--- src/rtl/con_bus_scheduler.sv ---
// Time-shares the bidirectional con buses between the load (inbound) and
// drain (outbound) requesters: whole-burst grants, beat counting, bus turnaround.
module con_bus_scheduler #(
  parameter int LEN_WIDTH         = 8,
  parameter int TURNAROUND_CYCLES = 1
) (
  input  logic                 clk,
  input  logic                 rst_in,
  input  logic                 load_req,
  input  logic [LEN_WIDTH-1:0] load_len,
  output logic                 load_grant,
  output logic                 load_beat,
  output logic                 load_done,
  input  logic                 drain_req,
  input  logic [LEN_WIDTH-1:0] drain_len,
  output logic                 drain_grant,
  output logic                 drain_beat,
  output logic                 drain_done,
  output logic [LEN_WIDTH-1:0] beat_idx,
  input  logic                 con_valid,
  output logic                 con_ready,
  output logic                 output_valid,
  output logic                 driving_cons,
  output logic                 busy
);

  typedef enum logic [2:0] {IDLE, LOAD, TURN_DRV, DRAIN, TURN_RCV} state_t;

  localparam logic [LEN_WIDTH-1:0] ONE     = LEN_WIDTH'(1);
  localparam logic [2:0]           TA_LAST = 3'(TURNAROUND_CYCLES - 1);
  localparam bit                   HAS_TA  = (TURNAROUND_CYCLES != 0);

  state_t               state;
  logic [LEN_WIDTH-1:0] len_q;
  logic [LEN_WIDTH-1:0] idx_q;
  logic [2:0]           turn_cnt;
  logic                 prio_load;

  logic zero_len, last_beat;
  assign zero_len  = (len_q == '0);
  assign last_beat = (idx_q == len_q - ONE);

  always_ff @(posedge clk) begin
    if (rst_in) begin
      state     <= IDLE;
      len_q     <= '0;
      idx_q     <= '0;
      turn_cnt  <= '0;
      prio_load <= 1'b1;
    end else begin
      case (state)
        IDLE: begin
          idx_q    <= '0;
          turn_cnt <= '0;
          if (load_req && (prio_load || !drain_req)) begin
            state     <= LOAD;
            len_q     <= load_len;
            prio_load <= 1'b0;
          end else if (drain_req) begin
            len_q     <= drain_len;
            prio_load <= 1'b1;
            // a zero-length drain never turns the bus around
            state     <= (HAS_TA && drain_len != '0) ? TURN_DRV : DRAIN;
          end
        end
        LOAD: begin
          if (zero_len) begin
            state <= IDLE;
          end else if (con_valid) begin
            if (last_beat) begin
              state <= IDLE;
              idx_q <= '0;
            end else begin
              idx_q <= idx_q + ONE;
            end
          end
        end
        TURN_DRV: begin
          if (turn_cnt == TA_LAST) begin
            turn_cnt <= '0;
            state    <= DRAIN;
          end else begin
            turn_cnt <= turn_cnt + 3'd1;
          end
        end
        DRAIN: begin
          if (zero_len) begin
            state <= IDLE;
          end else if (last_beat) begin
            idx_q    <= '0;
            turn_cnt <= '0;
            state    <= HAS_TA ? TURN_RCV : IDLE;
          end else begin
            idx_q <= idx_q + ONE;
          end
        end
        TURN_RCV: begin
          if (turn_cnt == TA_LAST) begin
            turn_cnt <= '0;
            state    <= IDLE;
          end else begin
            turn_cnt <= turn_cnt + 3'd1;
          end
        end
        default: state <= IDLE;
      endcase
    end
  end

  // Outputs decode purely from registered state/counters (plus con_valid for beats).
  assign load_grant   = (state == LOAD);
  assign con_ready    = load_grant && !zero_len;
  assign load_beat    = con_ready && con_valid;
  assign load_done    = load_grant && (zero_len || (con_valid && last_beat));
  assign drain_grant  = (state == DRAIN);
  assign driving_cons = drain_grant && !zero_len;
  assign output_valid = driving_cons;
  assign drain_beat   = driving_cons;
  assign drain_done   = drain_grant && (zero_len || last_beat);
  assign beat_idx     = idx_q;
  assign busy         = (state != IDLE);

endmodule
--- config.mk ---
export PLATFORM = ihp-sg13g2
export DESIGN_NAME = con_bus_scheduler
export DESIGN_NICKNAME = d
export VERILOG_FILES = /design/src/rtl/con_bus_scheduler.sv
export SDC_FILE = /design/constraint.sdc
export NUM_CORES = 1
export LEC_CHECK = 0
export BUFFER_PORTS_ARGS = -buffer_cell sg13g2_buf_1
export CAP_MARGIN = 20
export CORE_MARGIN = 35
export CORE_UTILIZATION = 50
export DETAILED_ROUTE_END_ITERATION = 6
export GPL_ROUTABILITY_DRIVEN = 0
export PLACE_DENSITY = 0.8
export SETUP_SLACK_MARGIN = 0.15
export SLEW_MARGIN = 20
export SYNTH_ARGS = -nofsm -noshare
export SYNTH_HDL_FRONTEND = slang
export SYNTH_SLANG_ARGS = --single-unit
--- constraint.sdc ---
create_clock -name clk -period 1.3 [get_ports clk]
set_input_delay 0.065 -clock clk [delete_from_list [all_inputs] [get_ports clk]]
set_output_delay 0.065 -clock clk [all_outputs]
set_load 0.03 [all_outputs]
==> run_results.csv, run 1 <==
group,metric,value,unit
place,io_buffers,38,
sta,slew_violations,0,
synth,synth_compound_area_frac,0.113,
sta,final-setup-viol-count,21,
global_routing,grt_pass1_vias,1743,
setup_path,cp.required,1.24,ns
clock_tree,cts_sinks,23,
setup_path,setup.worst_path.class,"reg2out",
cells_and_area,antennaDiodeCount,0,
place,hpwl,5570,um
setup_path,crit_fanout,6,
sta,setup_slack,-0.141,ns
status,status,"finished with violations",
synth,synth_top_area_cell,"dfrbpq_1",
synth,muxShareOfSynthArea,0.0648,
synth,yosysUniqueCellTypes,32,
place,place_inst,290,
global_routing,grtUsageTotal,0.0455,
clock_tree,cts.htree.levels,2,
floorplan,num_tap_cells,0,
global_routing,antenna_found_initial,0,
sta,period_share,1.11,
cells_and_area,final_cell_mix,"buf_1 (62), nor2_1 (27), tiehi (23), nand2b_1 (15), nor3_1 (14)",
floorplan,boundaryPins,39,
clock_tree,clk_latency,0.20,ns
power_and_ir_drop,irDropWorstVdd,0.00500,V
cells_and_area,nNetsFinal,340,
routing,drcViolationCount,0,
synth,yosys.area.top_type_share,0.366,
floorplan,start_util,0.521,
routing,drt_iter0_drc,106,
cells_and_area,final_cells,319,
synth,synthCells,220,
power_and_ir_drop,p_leak,134,nW
setup_path,start_kind,"register",
sta,min_period,1.44,ns
clock_tree,cts_buffers,5,
synth,synth_ff_type,"dfrbpq_1",
sta,drv_fanout,0,
sta,maxSlewHeadroom,0.880,
floorplan,num_rows,20,
floorplan,die_h,148,um
flow_run,drv_cap,0,
synth,ys_seq_area_frac,0.366,
routing,finalWirelength,7570,um
clock_tree,tritoncts,"done",
sta,hold_viol,0,
sta,fin_skew,0.00634,ns
power_and_ir_drop,power_density,485,nW/um^2
synth,synth_comb_area_leader,"simple AND/OR/NAND/NOR gates",
global_routing,grt_max_degree,9,
synth,synth_simple_gate_area_frac,0.358,
routing,viasPerCell,5.60,
floorplan,die_x,148,um
global_routing,gr-total-overflow,0,
floorplan,coreArea,5910,sq um
synth,syn_area,3080,sq um
sta,timing.fmax,694,MHz
synth,ys_ff_latch,23,
synth,ys.warnings.count,1,
routing,num_vias,1785,
synth,synth_xor_area_frac,0.0566,
setup_path,worstSetupEndpointType,"output pin",
global_routing,grt_pass1_wl,11300,um
synth,synth_area_leaders,"dfrbpq_1 (37%), nor2_1 (6.8%), mux2_1 (6.5%)",
cells_and_area,synthToLayoutAreaGrowth,35.7,%
place,place_ws,-0.0499,ns
sta,timing.hold.ws,0.119,ns
cells_and_area,layout_commonest_cell,"buf_1",
routing,wire_per_inst,23.7,um
hold_path,hold_path.class,"in2reg",
status,failed_checks,"setup timing",
clock_tree,clockBufferDepth,2,
routing,drt_pass1_iterations,4,
sta,worst_slew_pin_slew,0.302,ns
clock_tree,cts.root.buffer_cell,"buf_4",
floorplan,die_area,22000,sq um
routing,antenna_left,0,
setup_path,reg2reg_slack,-0.10,ns
sta,grt_setup_unrepaired,"true",
synth,syn_area_per_cell,14.0,sq um
cells_and_area,drive_above_1_share,0.194,
clock_tree,path_clk_slew,0.05,ns
power_and_ir_drop,total_power,2.02,mW
cells_and_area,final_core_util,0.706,
setup_path,crit_arrival,1.38,ns
power by group:
group	switching [mW]	internal (mW)	total [mW]
Clock	0.157	0.153	0.310
Sequential	0.0457	1.03	1.08
Combinational	0.335	0.304	0.639
Total	0.538	1.49	2.02
worst paths after layout:
check                           depth (start not counted)          end      from
worst max-delay path                                    7    load_beat  len_q[0]
worst min register to register                          2     len_q[5]  len_q[5]
worst max register to register                          8  beat_idx[5]  len_q[0]
worst min-delay path                                    2  turn_cnt[2]    rst_in
sequential cells by signal (all words and copies together) (netlist names):
name and cells:
prio_load 1, beat_idx 8, turn_cnt 3, state 3
len_q 8
synthesized netlist by cell type (all sizes together) (2+ instances only):
cell type and instances:
a21oi 18, a22oi 3, and2 11, buf 11, dfrbpq 23, inv 7, mux2 11, nand2 9
nand2b 16, nand3 4, nand4 6, nor2 29, nor2b 8, nor3 17, nor4 8, o21ai 13
or2 4, or3 2, or4 2, xnor2 7, xor2 5
cell type report:
type                            count  area [sq um]
Multi-Input combinational cell    178          1940
Inverter                            7          38.1
Sequential cell                    23          1140
Clock buffer                        6          79.8
Tie cell                           23           167
Clock inverter                      1          5.44
Fill cell                         300          1740
Timing Repair Buffer               81           802
per-stage QoR:
stage,setup TNS (ns),instance area [sq um]
3_3_place_gp,0,3660
5_1_grt,-3.26,4180
6_report,-1.52,4180
2_1_floorplan,0,3290
3_5_place_dp,-0.256,3660
4_1_cts,-0.501,3990
layer usage:
metal / vias to the layer above / global-route usage / wire, um
Metal5: - / 0 / 0
Metal4: 0 / 0 / 340
Metal3: 55 / 0.0655 / 2890
Metal2: 774 / 0.123 / 4330
Metal1: 956 / - / -
repair_timing:
action	in CTS	in global routing
cloned	0	0
gates resized for setup	32	19
setup endpoints to repair	22	29
setup buffers	13	9
hold buffers	0	0
pin swaps	13	14
cells by family after synthesis:
family | count (synthesis)
simple gates | 119
other cells | 1
flops | 23
buf+inv | 18
mux | 11
xor+xnor | 12
compound gates | 36
critical path: stages, from the launching register on:
cell      delay (ns)
dfrbpq_2        0.21
or4_1           0.29
or4_1           0.22
buf_1           0.08
buf_2           0.09
and2_2          0.10
and2_1          0.10
buf_8           0.09
Power figures use the tool's default switching activity.
==> run 2, diff against run 1 <==
--- a/config.mk
+++ b/config.mk
@@ -9,6 +9,7 @@
 export CAP_MARGIN = 20
 export CORE_MARGIN = 35
 export CORE_UTILIZATION = 50
+export CTS_BUF_LIST = sg13g2_buf_16
 export DETAILED_ROUTE_END_ITERATION = 6
 export GPL_ROUTABILITY_DRIVEN = 0
 export PLACE_DENSITY = 0.8
==> run_results.csv, run 2 (same netlist as run 1, synthesis figures left out) <==
group,metric,value,unit
setup_path,reg2reg_depth,8,
place,io_buffers,38,
sta,slew_violations,0,
floorplan,num_tap_cells,0,
power_and_ir_drop,switching_share,0.238,
cells_and_area,drive_above_1_share,0.202,
floorplan,die_area,22000,sq um
hold_path,holdPathEnd,"turn_cnt[2]",
setup_path,critPathMostFrequentCell,"buf_2",
hold_path,hold_start,"rst_in",
setup_path,crit_slowest_cell,"or4_1",
hold_path,hold_path.class,"in2reg",
power_and_ir_drop,p_seq_frac,0.436,
power_and_ir_drop,p_clk_frac,0.314,
status,failed_checks,"setup timing",
setup_path,timing.rr.start,"len_q[0]",
power_and_ir_drop,internal_power,1.89,mW
routing,wl_metal4,281,um
clock_tree,cts_buffers,5,
sta,worst_slew_pin_slew,0.295,ns
floorplan,die_h,148,um
setup_path,reg2reg_slack,-0.08,ns
cells_and_area,antennaDiodeCount,0,
routing,drt_iter0_drc,121,
cells_and_area,synthToLayoutAreaGrowth,40.0,%
routing,top_layer_used,"Metal5",
sta,period_share,1.07,
sta,fin_skew,0.00116,ns
setup_path,crit_start,"len_q[0]",
floorplan,start_util,0.521,
cells_and_area,final_cells,317,
routing,route.layer.metal2.wl,4430,um
routing,drcViolationCount,0,
power_and_ir_drop,irDropWorstVdd,0.0101,V
clock_tree,cts.root.buffer_cell,"buf_16",
power_and_ir_drop,p_leak,135,nW
setup_path,setup.worst_path.class,"reg2reg",
setup_path,crit_fanout,6,
cells_and_area,nNetsFinal,338,
setup_path,critPathMaxStageDelay,0.28,ns
place,place_ws,-0.0499,ns
setup_path,start_kind,"register",
cells_and_area,layout_commonest_cell,"buf_1",
hold_path,min_path_cells,2,
clock_tree,clk_latency,0.13,ns
sta,setup_tns,-1.02,ns
place,place_inst,290,
setup_path,crit_arrival,1.38,ns
global_routing,grt_pass1_wl,11700,um
sta,min_period,1.38,ns
clock_tree,cts.htree.levels,2,
flow_run,drv_cap,0,
setup_path,cp.required,1.30,ns
place,hpwl,5570,um
setup_path,worstSetupEndpointType,"register",
global_routing,grt_max_degree,9,
floorplan,die_x,148,um
cells_and_area,final_core_util,0.729,
global_routing,grt_pass1_vias,1767,
routing,viasPerCell,5.65,
cells_and_area,fillerInstances,263,
clock_tree,cts_sinks,23,
cells_and_area,final_cell_mix,"buf_1 (54), nor2_1 (25), tiehi (23), nand2b_1 (15)",
sta,timing.fmax,722,MHz
global_routing,grtUsageTotal,0.0466,
sta,setup_slack,-0.0847,ns
cells_and_area,fin_area,4310,sq um
routing,finalWirelength,7540,um
floorplan,num_rows,20,
clock_tree,hold_buffers,0,
sta,hold_viol,0,
routing,drt_pass1_iterations,4,
sta,drv_fanout,0,
routing,antenna_left,0,
setup_path,crit_chain,"or4_1 -> buf_2 -> buf_2 -> nor4_2 -> buf_2 -> buf_1 -> nor3_2 -> a221oi_1",
setup_path,worst-path-buf-inv,4,
sta,maxSlewHeadroom,0.882,
routing,num_vias,1791,
clock_tree,clockBufferDepth,2,
floorplan,boundaryPins,39,
routing,wire_per_inst,23.8,um
power_and_ir_drop,power_density,575,nW/um^2
routing,routed-wl-metal3,2820,um
status,status,"finished with violations",
power_and_ir_drop,p_comb_frac,0.250,
setup_path,crit_family,"simple AND/OR/NAND/NOR gates",
clock_tree,tritoncts,"done",
sta,grt_setup_unrepaired,"true",
setup_path,regToRegEndpoint,"turn_cnt[2]",
floorplan,coreArea,5910,sq um
power_and_ir_drop,p_switching,0.591,mW
place,dpl_cell_area,3660,sq um
global_routing,gr-total-overflow,0,
global_routing,antenna_found_initial,0,
clock_tree,path_clk_slew,0.02,ns
sta,final-setup-viol-count,21,
==> run 2: cell types whose count changed in the layout (fill, tap and decap cells not counted), moves of 3 or more <==
cell,delta
buf_1,-8
buf_16,+4
buf_4,-4
a21oi_1,+3
a21oi_2,-3
buf_2,+3
==> run 2: worst max-delay path by stage <==
stage,end,slack [ns],depth (start not counted)
4_1_cts,load_done,-0.03,6
2_1_floorplan,turn_cnt[0],0.10,7
3_3_place_gp,beat_idx[2],0.02,6
3_5_place_dp,beat_idx[2],-0.05,6
5_1_grt,turn_cnt[0],-0.20,8
6_report,turn_cnt[2],-0.08,8
==> run 2: per-layer routing <==
metal,global-route usage,up-vias
Metal1,-,956
Metal2,0.126,787
Metal3,0.0666,45
Metal4,0,3
Metal5,0,-
==> run 2: stage by stage <==
stage,power [mW],hold WS (ns)
global placement,1.56,0.312
detailed placement,1.57,0.330
CTS,2.45,0.182
finish,2.48,0.191
floorplan,1.43,0.209
global route,2.58,0.199
==> run 2: repair_timing <==
item	4_1_cts	5_1_grt
endpoints found under the setup margin	21	29
pin swaps	32	10
setup buffers	14	6
gates resized for setup	39	12
==> run 2: power by group through the flow <==
stage | sequential, mW | combinational [mW] | clock (mW)
after floorplan | 1.07 | 0.356 | 0
after global placement | 1.08 | 0.479 | 0
after detailed placement | 1.08 | 0.487 | 0
after CTS | 1.08 | 0.573 | 0.794
after global routing | 1.09 | 0.675 | 0.822
final | 1.08 | 0.620 | 0.780
==> run 2: layout make-up <==
class	instances	area [sq um]	share of cell area
Multi-Input combinational cell	178	1930	0.447
Timing Repair Buffer	79	795	0.184
Sequential cell	23	1140	0.266
Inverter	7	38.1	0.00884
Clock buffer	5	227	0.0526
Tie cell	23	167	0.0387
Clock inverter	2	10.9	0.00253
==> run 3, diff against run 2 <==
--- a/config.mk
+++ b/config.mk
@@ -7,12 +7,14 @@
 export LEC_CHECK = 0
 export BUFFER_PORTS_ARGS = -buffer_cell sg13g2_buf_1
 export CAP_MARGIN = 20
+export CELL_PAD_IN_SITES_DETAIL_PLACEMENT = 1
+export CELL_PAD_IN_SITES_GLOBAL_PLACEMENT = 2
 export CORE_MARGIN = 35
-export CORE_UTILIZATION = 50
+export CORE_UTILIZATION = 35
 export CTS_BUF_LIST = sg13g2_buf_16
 export DETAILED_ROUTE_END_ITERATION = 6
 export GPL_ROUTABILITY_DRIVEN = 0
-export PLACE_DENSITY = 0.8
+export PLACE_DENSITY = 0.88
 export SETUP_SLACK_MARGIN = 0.15
 export SLEW_MARGIN = 20
 export SYNTH_ARGS = -nofsm -noshare
==> run_results.csv, run 3 (same netlist as run 1, synthesis figures left out) <==
group,metric,value,unit
setup_path,cp.required,1.32,ns
cells_and_area,layout_commonest_cell,"buf_1",
place,place_ws,-0.0541,ns
routing,wire_per_inst,25.6,um
floorplan,boundaryPins,39,
setup_path,worstSetupEndpointType,"register",
sta,final-setup-viol-count,9,
sta,maxSlewHeadroom,0.899,
routing,wl_metal4,79,um
cells_and_area,multiInputGateArea,1920,sq um
cells_and_area,regArea,1140,sq um
place,dpl_cell_area,3730,sq um
global_routing,antenna_found_initial,0,
clock_tree,cts_buffers,5,
cells_and_area,final_core_util,0.513,
cells_and_area,antennaDiodeCount,0,
status,status,"finished with violations",
power_and_ir_drop,total_power,2.53,mW
clock_tree,hold_buffers,0,
flow_run,drv_cap,0,
sta,drv_fanout,0,
routing,antenna_left,0,
status,failed_checks,"setup timing",
routing,route.layer.metal2.wl,4950,um
setup_path,crit_family,"simple AND/OR/NAND/NOR gates",
setup_path,crit_fanout,6,
routing,drcViolationCount,0,
routing,finalWirelength,8330,um
setup_path,crit_slowest_cell,"and4_2",
floorplan,num_rows,24,
floorplan,die_x,164,um
cells_and_area,synthToLayoutAreaGrowth,41.5,%
routing,routed-wl-metal3,3300,um
routing,viasPerCell,5.48,
cells_and_area,nNetsFinal,345,
floorplan,start_util,0.363,
cells_and_area,final_cell_mix,"buf_1 (64), nor2_1 (27), tiehi (23), nand2b_1 (15), dfrbpq_1 (14)",
clock_tree,tritoncts,"done",
routing,num_vias,1782,
clock_tree,clockBufferDepth,2,
cells_and_area,drive_above_1_share,0.178,
sta,fin_skew,0.000855,ns
cells_and_area,fin_area,4360,sq um
place,io_buffers,38,
clock_tree,cts.root.buffer_cell,"buf_16",
setup_path,crit_arrival,1.36,ns
sta,hold_viol,0,
place,place_inst,300,
global_routing,grt_max_degree,9,
floorplan,die_area,26800,sq um
sta,min_period,1.34,ns
place,hpwl,6390,um
floorplan,num_tap_cells,0,
cells_and_area,final_cells,325,
clock_tree,path_clk_slew,0.02,ns
hold_path,hold_path.class,"in2reg",
sta,timing.fmax,745,MHz
setup_path,critPathMaxStageDelay,0.25,ns
setup_path,crit_chain,"buf_2 -> xnor2_1 -> a22oi_1 -> o21ai_1 -> and4_2 -> buf_1 -> o21ai_1 -> buf_2 -> and2_1",
routing,drt_pass1_iterations,4,
cells_and_area,fillerInstances,638,
routing,drt_iter0_drc,72,
global_routing,gr-total-overflow,0,
global_routing,grt_pass1_wl,12500,um
sta,setup_slack,-0.0432,ns
setup_path,setup.worst_path.class,"reg2reg",
setup_path,worst-path-buf-inv,3,
sta,slew_violations,0,
global_routing,grtUsageTotal,0.0410,
floorplan,die_h,164,um
floorplan,coreArea,8490,sq um
sta,grt_setup_unrepaired,"true",
global_routing,grt_pass1_vias,1871,
clock_tree,cts.htree.levels,2,
clock_tree,cts_sinks,23,
clock_tree,clk_latency,0.13,ns
sta,period_share,1.03,
power_and_ir_drop,power_density,580,nW/um^2
power_and_ir_drop,irDropWorstVdd,0.00475,V
sta,worst_slew_pin_slew,0.253,ns
power_and_ir_drop,p_leak,247,nW
routing,top_layer_used,"Metal4",
setup_path,start_kind,"register",
==> run 3: cell count changes in the layout (fill, tap and decap cells not counted), sizes merged <==
cell,change
buf,+7
inv,+1
==> run 3: power by group <==
part	internal, mW	switching, mW
registers	1.03	0.0449
clock network	0.567	0.228
logic	0.316	0.336
total	1.92	0.609
==> run 3: worst paths after layout <==
path	start	endpoint	slack (ns)	depth (start not counted)
max	len_q[1]	beat_idx[2]	-0.04	9
min	rst_in	beat_idx[0]	0.11	2
max reg2reg	len_q[1]	beat_idx[2]	-0.04	9
min reg2reg	prio_load	prio_load	0.35	2
==> run 3: per-layer routing <==
metal	track usage	vias up
Metal1	-	966
Metal2	0.107	798
Metal3	0.0620	18
Metal5	0	-
Metal4	0	0
==> run 3: final cells by class <==
class,instances,area share
Sequential cell,23,0.262
Clock buffer,5,0.0521
Inverter,7,0.00875
Timing Repair Buffer,86,0.195
Tie cell,23,0.0383
Clock inverter,3,0.00375
Multi-Input combinational cell,178,0.440
==> run 3: through the flow <==
step / TNS (ns) / hold WS (ns)
detailed placement: -0.291 / 0.251
finish: -0.277 / 0.107
CTS: -0.119 / 0.102
floorplan: 0 / 0.209
global route: -1.55 / 0.120
global placement: -0.0798 / 0.250
==> run 3: what timing repair did <==
action	CTS	global route
resized for setup	28	20
setup buffers	11	6
setup endpoints to repair	30	29
pin swaps	15	19
